`src/rtl/uart_imem_loader.sv`:
```
// Boot loader: streams UART bytes into instruction memory and holds the core in
// reset until the halt terminator (four 0xFF bytes) or an idle timeout.
module uart_imem_loader #(
   parameter int MEM_BYTES    = 1024,
   parameter int ADDR_W       = 10,
   parameter int IDLE_TIMEOUT = 200000
) (
   input  logic              clk,
   input  logic              rst,
   input  logic              rx_valid,
   input  logic [7:0]        rx_byte,
   output logic              imem_we,
   output logic [ADDR_W-1:0] imem_addr,
   output logic [7:0]        imem_wdata,
   output logic              core_rst,
   output logic              load_done,
   output logic              overflow,
   output logic [ADDR_W:0]   byte_count
);

   localparam int IW = (IDLE_TIMEOUT > 1) ? $clog2(IDLE_TIMEOUT) : 1;
   localparam logic [IW-1:0] IDLE_LAST = IW'((IDLE_TIMEOUT > 0) ? (IDLE_TIMEOUT - 1) : 0);
   localparam logic [ADDR_W:0] MEM_FULL = (ADDR_W + 1)'(MEM_BYTES);
   localparam logic TIMEOUT_EN = (IDLE_TIMEOUT > 0);

   typedef enum logic [1:0] {
      S_IDLE = 2'd0,
      S_LOAD = 2'd1,
      S_DONE = 2'd2
   } state_t;

   state_t            state_q, state_d;
   logic              we_q, we_d;
   logic [ADDR_W-1:0] addr_q, addr_d;
   logic [7:0]        wdata_q, wdata_d;
   logic              core_rst_q, core_rst_d;
   logic              load_done_q, load_done_d;
   logic              ovf_q, ovf_d;
   logic [ADDR_W:0]   count_q, count_d;
   logic [2:0]        ff_run_q, ff_run_d;
   logic [IW-1:0]     idle_q, idle_d;

   // Next-state logic: accept bytes, track the 0xFF run and the idle timer
   always_comb begin
      state_d     = state_q;
      we_d        = 1'b0;
      addr_d      = addr_q;
      wdata_d     = wdata_q;
      ovf_d       = ovf_q;
      count_d     = count_q;
      ff_run_d    = ff_run_q;
      idle_d      = idle_q;
      core_rst_d  = 1'b1;
      load_done_d = 1'b0;

      case (state_q)
         S_IDLE, S_LOAD: begin
            if (rx_valid) begin
               idle_d  = '0;
               state_d = S_LOAD;
               // A full memory drops the byte but still feeds terminator detection
               if (count_q == MEM_FULL) begin
                  ovf_d = 1'b1;
               end else begin
                  we_d    = 1'b1;
                  addr_d  = count_q[ADDR_W-1:0];
                  wdata_d = rx_byte;
                  count_d = count_q + 1'b1;
               end
               if (rx_byte == 8'hFF) begin
                  ff_run_d = ff_run_q + 3'd1;
                  if (ff_run_q == 3'd3) begin
                     state_d = S_DONE;
                  end else begin
                     state_d = S_LOAD;
                  end
               end else begin
                  ff_run_d = 3'd0;
               end
            end else if ((state_q == S_LOAD) && TIMEOUT_EN) begin
               if (idle_q == IDLE_LAST) begin
                  state_d = S_DONE;
               end else begin
                  idle_d = idle_q + 1'b1;
               end
            end else begin
               state_d = state_q;
            end
         end
         S_DONE: begin
            state_d = S_DONE;
         end
         default: begin
            state_d = S_IDLE;
         end
      endcase

      if (state_d == S_DONE) begin
         core_rst_d  = 1'b0;
         load_done_d = 1'b1;
      end else begin
         core_rst_d  = 1'b1;
         load_done_d = 1'b0;
      end
   end

   // State and output registers
   always_ff @(posedge clk or posedge rst) begin
      if (rst) begin
         state_q     <= S_IDLE;
         we_q        <= 1'b0;
         addr_q      <= '0;
         wdata_q     <= 8'h00;
         core_rst_q  <= 1'b1;
         load_done_q <= 1'b0;
         ovf_q       <= 1'b0;
         count_q     <= '0;
         ff_run_q    <= 3'd0;
         idle_q      <= '0;
      end else begin
         state_q     <= state_d;
         we_q        <= we_d;
         addr_q      <= addr_d;
         wdata_q     <= wdata_d;
         core_rst_q  <= core_rst_d;
         load_done_q <= load_done_d;
         ovf_q       <= ovf_d;
         count_q     <= count_d;
         ff_run_q    <= ff_run_d;
         idle_q      <= idle_d;
      end
   end

   assign imem_we    = we_q;
   assign imem_addr  = addr_q;
   assign imem_wdata = wdata_q;
   assign core_rst   = core_rst_q;
   assign load_done  = load_done_q;
   assign overflow   = ovf_q;
   assign byte_count = count_q;

endmodule

```
`config.mk`:
```
export PLATFORM = ihp-sg13g2
export DESIGN_NAME = uart_imem_loader
export DESIGN_NICKNAME = d
export VERILOG_FILES = /design/src/rtl/uart_imem_loader.sv
export SDC_FILE = /design/constraint.sdc
export NUM_CORES = 1
export LEC_CHECK = 0
export BUFFER_PORTS_ARGS = -buffer_cell sg13g2_buf_2
export CAP_MARGIN = 5
export CORE_UTILIZATION = 46
export DETAILED_ROUTE_END_ITERATION = 16
export MAX_ROUTING_LAYER = Metal4
export PLACE_DENSITY = 0.78
export SYNTH_ARGS = -nofsm -noshare
export SYNTH_HDL_FRONTEND = slang
export SYNTH_SLANG_ARGS = --single-unit
```
`constraint.sdc`:
```
create_clock -name clk -period 3.81 [get_ports clk]
set_input_delay 0.381 -clock clk [delete_from_list [all_inputs] [get_ports clk]]
set_output_delay 0.381 -clock clk [all_outputs]
set_load 0.1 [all_outputs]
```
`ihp-sg13g2_excerpts/config.mk`:
```
# Some lines of ihp-sg13g2/config.mk
# A value set with ?= is a default, which the design's own settings replace.
export DONT_USE_CELLS += \
sg13g2_lgcp_1 \
sg13g2_sighold \
sg13g2_slgcp_1 \
sg13g2_dfrbp_2
export CORE_MARGIN ?= 17.5
export PLACE_DENSITY ?= 0.65
export MIN_ROUTING_LAYER    ?= Metal2
export MAX_ROUTING_LAYER    ?= Metal5
```
`ihp-sg13g2_excerpts/tech.lef`:
```
# Some lines of ihp-sg13g2/lef/sg13g2_tech.lef
LAYER Metal1
  TYPE ROUTING ;
  DIRECTION HORIZONTAL ;
  PITCH 0.42 ;
  WIDTH 0.16 ;
END Metal1
LAYER Metal2
  TYPE ROUTING ;
  DIRECTION VERTICAL ;
  PITCH 0.48 ;
  WIDTH 0.20 ;
END Metal2
LAYER Metal3
  TYPE ROUTING ;
  DIRECTION HORIZONTAL ;
  PITCH 0.42 ;
  WIDTH 0.20 ;
END Metal3
LAYER Metal4
  TYPE ROUTING ;
  DIRECTION VERTICAL ;
  PITCH 0.48 ;
  WIDTH 0.20 ;
END Metal4
LAYER Metal5
  TYPE ROUTING ;
  DIRECTION HORIZONTAL ;
  PITCH 0.42 ;
  WIDTH 0.20 ;
END Metal5
# Some lines of ihp-sg13g2/lef/sg13g2_stdcell.lef
SITE CoreSite
  CLASS CORE ;
  SIZE 0.48 BY 3.78 ;
END CoreSite
```
`ihp-sg13g2_excerpts/setRC.tcl`:
```
# Some lines of ihp-sg13g2/setRC.tcl
# Resistance in kohm and capacitance in pF, per um of wire. Final timing uses extracted values instead.
set_layer_rc -layer Metal2 -resistance 2.53519E-03 -capacitance 1.69121E-04
set_layer_rc -layer Metal3 -resistance 1.54329E-03 -capacitance 1.82832E-04
set_layer_rc -layer Metal4 -resistance 6.31424E-04 -capacitance 1.66454E-04
set_layer_rc -layer Metal5 -resistance 6.84051E-04 -capacitance 8.57431E-05
set_wire_rc -signal -resistance 2.07259E-03 -capacitance 1.73072E-04
set_wire_rc -clock -resistance 2.48603E-03 -capacitance 1.44812E-04
```
`ihp-sg13g2_excerpts/cells.lib`:
```
/* An excerpt, not the whole library; the values are those that the flow read. It holds, for a
   selection of cell families, the type with the most instances after synthesis of the first run.
   Some cells of the worst setup path after layout of the first run are included. Some of that
   path's arcs have their delay table, in full. Where several tables fit an arc's edges, the slowest
   sets its delay; tables that set no delay on this path are left out. The other tables are samples,
   cut to their first index points. Everything else is left out. */
/* ihp-sg13g2/lib/sg13g2_stdcell_typ_1p20V_25C.lib */
library (sg13g2_stdcell_typ_1p20V_25C) {
  delay_model : table_lookup;
  capacitive_load_unit (1,pf);
  leakage_power_unit : "1pW";
  time_unit : "1ns";
  voltage_unit : "1V";
  input_threshold_pct_fall : 50;
  input_threshold_pct_rise : 50;
  nom_temperature : 25;
  nom_voltage : 1.2;
  output_threshold_pct_fall : 50;
  output_threshold_pct_rise : 50;
  slew_lower_threshold_pct_fall : 20;
  slew_lower_threshold_pct_rise : 20;
  slew_upper_threshold_pct_fall : 80;
  slew_upper_threshold_pct_rise : 80;
  operating_conditions (sg13g2_stdcell_typ_1p20V_25C) {
    process : 1;
    temperature : 25;
    voltage : 1.2;
  }
  power_lut_template (POWER_7x7ds1) {
    variable_1 : input_transition_time;
    variable_2 : total_output_net_capacitance;
  }
  lu_table_template (TIMING_DELAY_7x7ds1) {
    variable_1 : input_net_transition;
    variable_2 : total_output_net_capacitance;
  }
  power_lut_template (passive_POWER_7x1ds1) {
    variable_1 : input_transition_time;
  }
  cell (sg13g2_dfrbpq_1) {
    area : 48.9888;
    cell_leakage_power : 510.516;
    pin (Q) {
      direction : "output";
      function : "IQ";
    }
    pin (CLK) {
      direction : "input";
      capacitance : 0.00276968;
      rise_capacitance : 0.00296935;
      fall_capacitance : 0.00253673;
      internal_power () {
        rise_power (passive_POWER_7x1ds1) {
          index_1 ("0.0186, 0.0966");
          values ( \
            "0.0110468, 0.0106605" \
          );
        }
      }
    }
    pin (D) {
      direction : "input";
      capacitance : 0.00141962;
      rise_capacitance : 0.00140953;
      fall_capacitance : 0.00142972;
    }
    pin (RESET_B) {
      direction : "input";
      capacitance : 0.00508666;
      rise_capacitance : 0.00509659;
      fall_capacitance : 0.00507838;
    }
    ff (IQ,IQN) {
      clear : "RESET_B'";
      clocked_on : "CLK";
      next_state : "D";
    }
  }
  cell (sg13g2_mux2_1) {
    area : 18.144;
    cell_leakage_power : 246.339;
    pin (X) {
      direction : "output";
      function : "(!S*A0)+(S*A1)";
      timing () {
        related_pin : "S";
        timing_sense : negative_unate;
        timing_type : combinational;
        when : "(A0 * !A1)";
        cell_fall (TIMING_DELAY_7x7ds1) {
          index_1 ("0.0186, 0.0966, 0.174, 0.3294, 0.6408, 1.263, 2.5074");
          index_2 ("0.001, 0.0234, 0.039, 0.0648, 0.108, 0.18, 0.3");
          values ( \
            "0.138607, 0.204684, 0.240811, 0.299048, 0.395457, 0.555442, 0.821987", \
            "0.171992, 0.237997, 0.274246, 0.332492, 0.428918, 0.58914, 0.855724", \
            "0.193266, 0.259153, 0.295551, 0.353757, 0.450214, 0.610351, 0.876965", \
            "0.223782, 0.289763, 0.326061, 0.384371, 0.480781, 0.640974, 0.90745", \
            "0.268417, 0.334422, 0.370815, 0.429111, 0.525507, 0.685743, 0.952196", \
            "0.330238, 0.396961, 0.433315, 0.491585, 0.588106, 0.748273, 1.01484", \
            "0.412935, 0.481315, 0.517845, 0.576458, 0.672935, 0.833431, 1.0999" \
          );
        }
      }
      internal_power () {
        related_pin : "S";
        rise_power (POWER_7x7ds1) {
          index_1 ("0.0186, 0.0966, 0.174");
          index_2 ("0.001, 0.0234");
          values ( \
            "0.00907677, 0.00945737", \
            "0.00898543, 0.00934673", \
            "0.00895423, 0.00924473" \
          );
        }
      }
    }
    pin (A0) {
      direction : "input";
      capacitance : 0.00278055;
      rise_capacitance : 0.00282301;
      fall_capacitance : 0.00273808;
    }
    pin (A1) {
      direction : "input";
      capacitance : 0.00288461;
      rise_capacitance : 0.0029269;
      fall_capacitance : 0.00284232;
    }
    pin (S) {
      direction : "input";
      capacitance : 0.00505031;
      rise_capacitance : 0.00509659;
      fall_capacitance : 0.00500403;
    }
  }
  cell (sg13g2_nand4_1) {
    area : 10.8864;
    pin (Y) {
      direction : "output";
      function : "!(A*B*C*D)";
      timing () {
        related_pin : "D";
        timing_sense : negative_unate;
        timing_type : combinational;
        cell_fall (TIMING_DELAY_7x7ds1) {
          index_1 ("0.0186, 0.0966, 0.174, 0.3294, 0.6408, 1.263, 2.5074");
          index_2 ("0.001, 0.0234, 0.039, 0.0648, 0.108, 0.18, 0.3");
          values ( \
            "0.0829563, 0.26089, 0.383439, 0.585524, 0.924268, 1.4886, 2.429", \
            "0.108794, 0.289985, 0.412895, 0.615797, 0.954387, 1.51909, 2.45905", \
            "0.1265, 0.313436, 0.436884, 0.639755, 0.978807, 1.54337, 2.48389", \
            "0.15249, 0.354015, 0.480567, 0.684932, 1.02435, 1.58912, 2.53059", \
            "0.187634, 0.422377, 0.557601, 0.77073, 1.11463, 1.68012, 2.62139", \
            "0.228723, 0.531543, 0.685669, 0.918641, 1.28188, 1.86062, 2.80524", \
            "0.284925, 0.693449, 0.885356, 1.15815, 1.56272, 2.18255, 3.1595" \
          );
        }
      }
    }
    pin (A) {
      direction : "input";
      capacitance : 0.00287103;
      rise_capacitance : 0.00290247;
      fall_capacitance : 0.00283958;
    }
    pin (B) {
      direction : "input";
      capacitance : 0.00301034;
      rise_capacitance : 0.00310698;
      fall_capacitance : 0.00291369;
    }
    pin (C) {
      direction : "input";
      capacitance : 0.00302907;
      rise_capacitance : 0.00313842;
      fall_capacitance : 0.00291972;
    }
    pin (D) {
      direction : "input";
      capacitance : 0.00299934;
      rise_capacitance : 0.00312127;
      fall_capacitance : 0.00287742;
    }
  }
  cell (sg13g2_nor2_1) {
    area : 7.2576;
    cell_leakage_power : 82.9235;
    pin (Y) {
      direction : "output";
      function : "!(A+B)";
    }
    pin (A) {
      direction : "input";
      capacitance : 0.00304068;
      rise_capacitance : 0.00301218;
      fall_capacitance : 0.00306918;
    }
    pin (B) {
      direction : "input";
      capacitance : 0.00291906;
      rise_capacitance : 0.00299277;
      fall_capacitance : 0.00284534;
    }
  }
  cell (sg13g2_o21ai_1) {
    area : 9.072;
    cell_leakage_power : 126.64;
    pin (Y) {
      direction : "output";
      function : "!((A1+A2)*B1)";
    }
    pin (A1) {
      direction : "input";
      capacitance : 0.00337155;
      rise_capacitance : 0.00346418;
      fall_capacitance : 0.00327892;
    }
    pin (A2) {
      direction : "input";
      capacitance : 0.0033406;
      rise_capacitance : 0.00352754;
      fall_capacitance : 0.00315366;
    }
    pin (B1) {
      direction : "input";
      capacitance : 0.00320963;
      rise_capacitance : 0.00329962;
      fall_capacitance : 0.00311964;
    }
  }
}
```
Word-level counts from Yosys, hierarchy flattened. Index checks and enable logic that the tools add are counted.

Flip-flop bits (word level): 56. Bits in latches: 0. Memory bits (writable): 0. ROM bits: 0. Input bits: 11. Output and inout port bits: 33. Word-level logic and storage cells: 44. Memories kept: 0.

$add $sub $neg: 3. Multipliers: 0. Div/mod/pow operators: 0. Order comparisons: 0. Equal/unequal tests: 8. Shift operators: 0. Muxes and demuxes: 15. Bitwise operators: 1. Reductions and logical operators: 7.

Operators by type and width (count): two-way mux 18 bit (3); adder 18 x 1 -> 18 bit (second input constant) (1); == test 18 bit (second input constant) (1); adder 11 x 1 -> 11 bit (second input constant) (1); == test 11 bit (second input constant) (1); two-way mux 2 bit (5); AND reduction 3 bit (3); == test 8 bit (second input constant) (1); two-way mux 1 bit (5); == test 2 bit (second input constant) (2); one-hot mux 2 bit (2 select lines) (1); adder 3 x 1 -> 3 bit (second input constant) (1); == test 3 x 2 -> 1 bit (second input constant) (1); two-way mux 3 bit (1); == test 2 x 1 -> 1 bit (second input constant) (1); zero test 2 bit (1); != test 2 bit (second input constant) (1); AND reduction 2 bit (1); nonzero test 2 bit (1); OR reduction 2 bit (1); inverter 1 bit (1).

Logic depth before layout (Yosys ltp). Gate-level depths: netlist of the first run.

Depth in word-level cells: 7. Gate-level depth with buffers: 5. Mapped depth without buffers: 4.

Least setup slack after synthesis of the first run. OpenSTA, ideal clock, no wires.

Path kind: reg2reg. Start point: register count_q[3] (netlist: byte_count[3]). End point: register count_q[9] (netlist: byte_count[9]). Data arrival time: 1.210 ns. Path slack: 2.462 ns. Stages on the path, launching flop included: 5. Buffers on the path: 0. Clock period less this slack: 1.348 ns. Cell sequence: dfrbpq_1 > and4_1 > and4_1 > nand4_1 > xnor2_1.

Cells in the longest elaborated chain, start to end: 3. Elaborated cells between the ends (all ways): 4. Classes of those cells: add/sub: 1; eq/ne: 1; bitwise: 1; reduce/logical: 1.

RTL lines: start, declared (line 39) `logic [ADDR_W:0] count_q, count_d;`; start signal, assigned (line 128) `count_q <= count_d;`; parallel branches: the longest is 3 deep, another holds adder 11 x 1 -> 11 bit.

Several ways; the timed one is not identified. A chain may end at the register's enable or synchronous reset.

Worst setup path after layout of the first run.
Start point: register count_q[2] (netlist: byte_count[2]). End point: register wdata_q[3] (netlist: imem_wdata[3]).

Cells in the longest elaborated chain, start to end: 3.

RTL lines: == test 11 bit (line 62) `if (count_q == MEM_FULL) begin`; inverter 1 bit (no source line); AND reduction 3 bit (no source line); end signal, assigned (line 124) `wdata_q <= wdata_d;`; end, declared (line 35) `logic [7:0] wdata_q, wdata_d;`.

Every way passes these cells.

Use of the excerpt's cells after synthesis of the first run.
Cells by type: dfrbpq_1 (count 55, total area 2694.4 um^2); mux2_1 (count 22, total area 399.2 um^2); o21ai_1 (count 14, total area 127.0 um^2); nor2_1 (count 14, total area 101.6 um^2); nand4_1 (count 10, total area 108.9 um^2); types not in the excerpt (25) (count 120, total area 1231.9 um^2); all cells (count 235, total area 4663.0 um^2).

Cell delays on the worst setup path of the routed design of the first run. Loads are pin plus wire capacitance. Wire resistance can move a delay away from a plain table lookup.

Path kind: reg2reg. Clock arrival at the launching flip-flop: 0.2329 ns.

Arcs: dfrbpq_1 (pins CLK -> Q, edges rise -> fall, wire delay to the input 0.0000 ns, input slew 0.0492 ns, load 0.0238 pF, arc delay 0.2248 ns); nor4_1 (pins A -> Y, edges fall -> rise, wire delay to the input 0.0002 ns, input slew 0.0789 ns, load 0.0042 pF, arc delay 0.1732 ns); nand4_1 (pins D -> Y, edges rise -> fall, wire delay to the input 0.0000 ns, input slew 0.1362 ns, load 0.0078 pF, arc delay 0.1734 ns); nand2_1 (pins B -> Y, edges fall -> rise, wire delay to the input 0.0000 ns, input slew 0.1259 ns, load 0.0401 pF, arc delay 0.1956 ns); buf_1 (pins A -> X, edges rise -> rise, wire delay to the input 0.0003 ns, input slew 0.1790 ns, load 0.0471 pF, arc delay 0.2374 ns); buf_1 (pins A -> X, edges rise -> rise, wire delay to the input 0.0011 ns, input slew 0.1970 ns, load 0.0459 pF, arc delay 0.2381 ns); mux2_1 (pins S -> X, edges rise -> fall, wire delay to the input 0.0005 ns, input slew 0.1924 ns, load 0.0045 pF, arc delay 0.2070 ns).

Data arrival time: 1.6846 ns. Data required time: 3.9245 ns. Path slack: 2.2399 ns.

==> flow_metrics.tcl, run 1 <==
set metrics [dict create \
    cts-resized-gates 0 \
    synth_area_leaders "dfrbpq_1, mux2_1, xnor2_1" \
    ys_ff_latch 55 \
    syn2layout_area_growth_pct 11.6 \
    cts_hold_buf 0 \
    synth_top_area_share 0.578 \
    p_int_mw 1.05 \
    rsz0062_at_grt "no" \
    yosysMostFrequentCell "dfrbpq_1" \
    tightest_slew_ps 305 \
    grt-busiest-layer "Metal2" \
    fin_hold_ws_ps 298 \
    synth_cell_types 30 \
    tns_ps 0 \
    p_clk_frac 0.133 \
    grt_max_degree 9 \
    dieWidth_um 136 \
    crit_type "flip-flop to flip-flop" \
    use_metal4 0 \
    endpoint "imem_wdata[3]" \
    finalSetupViolCount 0 \
    cts_buffers 9 \
    syn-cell-area_um2 4660 \
    arrival_ps 1680 \
    grt_pass1_vias 1975 \
    multi_input_area_um2 1800 \
    vias_per_cell 6.29 \
    ys_seq_area_frac 0.578 \
    start_util 0.473 \
    core-area_um2 9860 \
    clkTransAtPathRegs_ps 50 \
    first_iter_violations 101 \
    diodes 0 \
    grt_use_total 0.0845 \
    regArea_um2 2690 \
    seqPwrFrac 0.609 \
    p_comb_frac 0.258 \
    hpwl_um 5790 \
    postCtsSetupBuffers 0 \
    period_needed_ps 1570 \
    drc 0 \
    tapcell.inserted 0 \
    cts_root_buf "buf_4" \
    synth-main-ff-cell "dfrbpq_1" \
    wl_um 7560 \
    cts.sink_count 55 \
    r2r_setup_slack_ps 2240 \
    fin_skew_ps 6.64 \
    cts_tree "built" \
    clockBufferDepth 2 \
    rr_worst_depth 6 \
    whs_path_depth 2 \
    slew_violations 0 \
    vias 1861 \
    port_buffers 43 \
    drtAntennaViolNets 0 \
    fin_util 0.528 \
    first_pass_iters 4 \
    synth.avg_cell_area_um2 19.8 \
    relSlewSlack 0.878 \
    antenna_found_initial 0 \
    grt_pass1_wl_um 12400 \
    ios 44 \
    placed_cell_area_um2 5070 \
    fp.dieArea_um2 18400 \
    power_switching_mw 0.469 \
    max_freq_mhz 637 \
    cap_violations 0 \
    synth_common_cells "dfrbpq_1, mux2_1, nor2_1, o21ai_1, inv_1" \
    chipHeight_um 136 \
    cts_max_level 3 \
    cellPowerDensity_nw_per_um2 292 \
    ys_warn_count 1 \
    wl_per_cell_um 25.6 \
    p_leak_nw 313 \
    crit_path_max_fanout 8 \
    drv_fanout 0 \
    layout.nets 308 \
    synthCells 235 \
    synth_top_cell_by_area "dfrbpq_1" \
    cp-start-kind "flip-flop" \
    status "finished, final reports clean" \
    sw_frac_of_total 0.309 \
    place.gp.congestion 0.581 \
    r2r_end "imem_wdata[3]" \
    r2r_start "byte_count[2]" \
    grt_util_metal3 0.0887 \
    final_area_um2 5210 \
    worstHoldStart "overflow" \
    fill_cells 559 \
    overflow 0 \
    end_kind "flip-flop" \
    min_path_type "flip-flop to flip-flop" \
    required_ps 3920 \
    metal2_usage 0.164 \
    syn_nets 246 \
    worstSetupStartpoint "byte_count[2]" \
    fin_crit_sh 0.412 \
    num_rows 26 \
    ir_drop_uv 2190 \
    drive_above_1_share 0.182 \
    insertion_delay_ps 230 \
    hold_viol 0 \
]
[placed cells by master (no fill, tap or decap), drive strengths merged, types with 5 or more instances in the layout]
master / instances
nor2b: 12
and4: 5
nand3: 8
nor4: 5
and2: 7
nor2: 15
a21oi: 8
nand3b: 5
o21ai: 14
inv: 13
xnor2: 10
nor3: 11
nand4: 10
dfrbpq: 55
nand2: 9
buf: 68
mux2: 22
[worst max-delay path: stages, from the launching register on]
cell      delay, ps
dfrbpq_1        220
nor4_1          170
nand4_1         170
nand2_1         200
buf_1           240
buf_1           240
mux2_1          210
[cell type report]
type                       instances  share of cell area
clock inverter                     1             0.00105
sequential                        55               0.518
inverter                          12              0.0125
multi-input combinational        160               0.346
clock buffer                       9              0.0251
timing repair buffer              59              0.0972
[per-layer routing]
metal	vias up	routed length [um]
Metal1	995	-
Metal2	848	4230
Metal3	18	3210
Metal4	0	123
Metal5	-	0
[power groups by stage]
stage	logic (mW)	registers (mW)	clock network (mW)
final	0.392	0.925	0.202
after global routing	0.408	0.932	0.230
after CTS	0.397	0.925	0.211
after detailed placement	0.393	0.937	0
after global placement	0.395	0.932	0
after floorplan	0.0679	1.18	0
[flip-flops by register name (all words and copies together) (netlist names)]
| register | count |
|---|---|
| byte_count | 11 |
| core_rst | 1 |
| ff_run_q | 3 |
| idle_q | 18 |
| imem_addr | 10 |
| imem_wdata | 8 |
| imem_we | 1 |
| load_done | 1 |
| overflow | 1 |
| state_q | 1 |
[stage by stage]
stage	std cells	setup slack [ps]	power, mW
detailed placement	286	2170	1.33
global route	296	2030	1.57
floorplan	235	2260	1.24
CTS	296	2230	1.53
global placement	286	2220	1.33
finish	296	2240	1.52
[logic make-up after synthesis]
group / after synthesis / synth area share
compound gates: 29 / 0.0622
xor+xnor: 13 / 0.0405
buf+inv: 20 / 0.0354
flops: 55 / 0.578
mux: 22 / 0.0856
simple gates: 96 / 0.198
[how the worst min path moves through the flow]
stage | to | slack [ps]
2_1_floorplan | ff_run_q[2] | 270
3_3_place_gp | byte_count[10] | 280
3_5_place_dp | overflow | 290
4_1_cts | overflow | 300
5_1_grt | imem_wdata[4] | 310
6_report | overflow | 300
Note: power is estimated with default switching activity, not from simulation.
==> run 2, diff against run 1 <==
Settings changed: PLACE_DENSITY 0.78 to 0.8.
Clock period 3.81 ns to 1.3 ns, I/O delays scaled along.
==> flow_metrics.tcl, run 2 (synthesis results as in run 1) <==
set metrics [dict create \
    wl_um 7640 \
    cts-resized-gates 0 \
    cts_max_level 3 \
    clockBufferDepth 2 \
    crit_path_max_fanout 7 \
    largest_reg_flops 18 \
    fp.dieArea_um2 18400 \
    cts.sink_count 55 \
    max_freq_mhz 834 \
    postCtsSetupBuffers 0 \
    min_path_type "primary input to flip-flop" \
    grt_max_degree 9 \
    wl_metal3_um 3270 \
    setup_ws_ps 101 \
    vias 1905 \
    finalSetupViolCount 0 \
    r2r_end "imem_addr[5]" \
    first_iter_violations 104 \
    hold_end "imem_wdata[3]" \
    whs_path_depth 2 \
    hold_viol 0 \
    overflow 0 \
    p_leak_nw 309 \
    grt_pass1_wl_um 12300 \
    port_buffers 43 \
    core-area_um2 9860 \
    syn2layout_area_growth_pct 14.8 \
    cts_hold_buf 0 \
    wl_metal2_um 4280 \
    regMostFlops "idle_q" \
    layout.nets 320 \
    crit_type "flip-flop to flip-flop" \
    diodes 0 \
    chipHeight_um 136 \
    drv_fanout 0 \
    grt_pass1_vias 2003 \
    ir_drop_uv 7640 \
    cap_violations 0 \
    tapcell.inserted 0 \
    r2r_setup_slack_ps 100 \
    place.gp.congestion 0.563 \
    worstSetupStartpoint "byte_count[2]" \
    grt_use_total 0.0837 \
    cts_root_buf "buf_4" \
    cp-start-kind "flip-flop" \
    dp.cells 298 \
    start_util 0.473 \
    worstHoldStart "rx_byte[3]" \
    fin_hold_ws_ps 91.7 \
    relSlewSlack 0.894 \
    status "finished, final reports clean" \
    r2r_start "byte_count[2]" \
    fin_crit_sh 0.922 \
    tns_ps 0 \
    period_needed_ps 1200 \
    arrival_ps 1320 \
    cts_buffers 9 \
    final_cells 313 \
    power.total_mw 4.56 \
    end_kind "flip-flop" \
    tightest_slew_ps 265 \
    vias_per_cell 6.09 \
    required_ps 1420 \
    num_rows 26 \
    insertion_delay_ps 240 \
    clkTransAtPathRegs_ps 50 \
    metal4_length_um 89 \
    drive_above_1_share 0.208 \
    place_ws_ps 113 \
    slew_violations 0 \
    cts_tree "built" \
    wl_per_cell_um 24.4 \
    ios 44 \
    dieWidth_um 136 \
    layout_common_cells "dfrbpq_1, buf_2, buf_1, mux2_1" \
    rr_worst_depth 5 \
    antenna_found_initial 0 \
    layout_commonest_cell "dfrbpq_1" \
    rsz0062_at_grt "no" \
    hpwl_um 5910 \
    drc 0 \
    fin_skew_ps 10.9 \
    cellPowerDensity_nw_per_um2 852 \
    first_pass_iters 4 \
    drtAntennaViolNets 0 \
]
-- run 2: changes by cell type in the layout (fill, tap and decap cells not counted), sizes merged --
cell | before | now
buf | 68 | 85
-- run 2: cell type report --
cell class / instances / area [um^2]
clock inverter: 1 / 5.44
inverter: 12 / 67.1
timing repair buffer: 71 / 610
fill: 531 / 4510
sequential: 55 / 2700
multi-input combinational: 160 / 1800
clock buffer: 14 / 167
-- run 2: where the power goes --
group | internal (mW) | switching (mW)
Combinational | 0.267 | 0.946
Clock | 0.301 | 0.357
Sequential | 2.58 | 0.109
-- run 2: per-layer routing --
layer / track usage / vias to the layer above / share of wire
Metal2: 0.160 / 862 / 0.56
Metal5: - / - / 0
Metal4: 0 / 0 / 0.012
Metal3: 0.0893 / 21 / 0.43
Metal1: - / 1022 / -
-- run 2: through the flow --
stage / util / instance area (um^2)
floorplan: - / 4670
global placement: 0.526 / 5180
detailed placement: 0.526 / 5180
CTS: 0.543 / 5350
global route: 0.543 / 5350
finish: 0.543 / 5350
-- run 2: worst max-delay path by stage --
stage	end	cells past startpoint	slack, ps
after floorplan	imem_addr[6]	5	10
after global placement	imem_addr[9]	5	150
after detailed placement	imem_addr[8]	5	110
after CTS	imem_addr[5]	5	100
after global routing	imem_addr[5]	5	7
final	imem_addr[5]	5	100
-- run 2: worst max-delay path, stage by stage, from the launching register on --
cell	delay (ps)
dfrbpq_2	220
nor4_1	170
nand4_1	170
nand2_1	170
buf_2	180
mux2_1	180
==> run 3, diff against run 2 <==
Settings changed: CORE_UTILIZATION 46 to 50, PLACE_DENSITY 0.8 to 0.86.
==> flow_metrics.tcl, run 3 (synthesis results as in run 1) <==
set metrics [dict create \
    cts_root_buf "buf_4" \
    cts_hold_buf 0 \
    drtAntennaViolNets 0 \
    clockBufferDepth 2 \
    overflow 0 \
    start_util 0.514 \
    r2r_end "imem_addr[3]" \
    relSlewSlack 0.891 \
    regArea_um2 2700 \
    endpoint "imem_addr[3]" \
    required_ps 1420 \
    rsz0062_at_grt "no" \
    sw_frac_of_total 0.310 \
    multi_input_area_um2 1800 \
    tightest_slew_ps 274 \
    dieWidth_um 132 \
    grt_use_total 0.0933 \
    seqPwrFrac 0.594 \
    max_freq_mhz 825 \
    wl_per_cell_um 25.5 \
    port_buffers 43 \
    layout.nets 322 \
    regMostFlops "idle_q" \
    arrival_ps 1330 \
    placed_cell_area_um2 5180 \
    p_int_mw 3.14 \
    grt_pass1_vias 2040 \
    p_leak_nw 261 \
    first_iter_violations 140 \
    finalSetupViolCount 0 \
    ir_drop_uv 17100 \
    cts_tree "built" \
    layout_commonest_cell "dfrbpq_1" \
    crit_type "flip-flop to flip-flop" \
    vias 1918 \
    chipHeight_um 132 \
    min_path_type "primary input to flip-flop" \
    tapcell.inserted 0 \
    path_cells "nor4_1 > nand4_1 > nand2_1 > buf_2 > mux2_1" \
    num_rows 25 \
    slew_violations 0 \
    grt_pass1_wl_um 13100 \
    place.gp.congestion 0.586 \
    slowest_stage "dfrbpq_2" \
    hpwl_um 6320 \
    layout_common_cells "dfrbpq_1, buf_2, buf_1, mux2_1" \
    cp-start-kind "flip-flop" \
    fill_cells 460 \
    syn2layout_area_growth_pct 15.0 \
    p_clk_frac 0.142 \
    diodes 0 \
    largest_reg_flops 18 \
    fin_crit_sh 0.932 \
    cap_violations 0 \
    worstSetupStartpoint "byte_count[2]" \
    tns_ps 0 \
    fp.dieArea_um2 17300 \
    core-area_um2 9070 \
    fin_skew_ps 3.79 \
    fin_util 0.591 \
    r2r_setup_slack_ps 90 \
    wl_um 8020 \
    drc 0 \
    drive_above_1_share 0.197 \
    grt_max_degree 9 \
    r2r_start "byte_count[2]" \
    fin_hold_ws_ps 91.6 \
    slowest_delay_ps 220 \
    dp.cells 299 \
    cts.sink_count 55 \
    status "finished, final reports clean" \
    crit_path_max_fanout 7 \
    clkTransAtPathRegs_ps 50 \
    cellPowerDensity_nw_per_um2 849 \
    ios 44 \
    vias_per_cell 6.09 \
    cts_buffers 9 \
    final_cells 315 \
    period_needed_ps 1210 \
    first_pass_iters 4 \
    insertion_delay_ps 230 \
    power_switching_mw 1.41 \
    final_area_um2 5360 \
    p_comb_frac 0.264 \
    end_kind "flip-flop" \
    antenna_found_initial 0 \
    drv_fanout 0 \
    cts_max_level 3 \
    hold_viol 0 \
    rr_worst_depth 5 \
]
run 3: cell types whose count changed in the layout (fill, tap and decap cells not counted):
cell / delta
buf_1: +5
buf_2: -3
run 3: per-layer routing:
metal	global-route usage	up-vias	wire length, um
Metal5	-	-	0
Metal4	0	0	140
Metal3	0.0915	31	3260
Metal2	0.189	854	4620
Metal1	-	1033	-
run 3: how the worst min path moves through the flow:
stage | startpoint | endpoint | slack (ps) | cells after the start
finish | rx_byte[1] | imem_wdata[1] | 90 | 2
global route | rx_byte[1] | imem_wdata[1] | 70 | 2
CTS | rx_valid | idle_q[2] | 80 | 2
detailed placement | overflow | overflow | 290 | 2
global placement | overflow | overflow | 280 | 2
floorplan | rx_valid | idle_q[2] | 210 | 1
run 3: timing repair:
item                                    CTS  global route
setup buffers                             0             1
endpoints found under the setup margin    1            15
hold endpoints to repair                  0             0
pin swaps                                 0             1
gates resized for setup                   1             1
run 3: per-stage QoR:
step | setup slack (ps) | total power, mW
6_report | 88.0 | 4.55
5_1_grt | 8.15 | 4.70
4_1_cts | 30.0 | 4.58
3_5_place_dp | 3.01 | 3.95
3_3_place_gp | 150 | 3.91
2_1_floorplan | 11.3 | 3.66
run 3: worst max-delay path: cells and delay by family (launching register included):
family,cells,cell delay [ps]
and+or+nand+nor,3,530
DFF,1,220
muxes,1,180
buffers and inverters,1,170
run 3: cell type report:
type	count	share of cell area
Clock buffer	14	0.0311
Multi-Input combinational cell	160	0.336
Timing Repair Buffer	73	0.115
Clock inverter	1	0.00101
Sequential cell	55	0.504
Inverter	12	0.0125
run 3: power by group through the flow:
| stage | Sequential (mW) | Clock, mW | Combinational, mW |
|---|---|---|---|
| final | 2.70 | 0.645 | 1.20 |
| after global routing | 2.73 | 0.728 | 1.25 |
| after CTS | 2.71 | 0.661 | 1.21 |
| after global placement | 2.72 | 0 | 1.19 |
| after floorplan | 3.46 | 0 | 0.197 |
| after detailed placement | 2.73 | 0 | 1.21 |
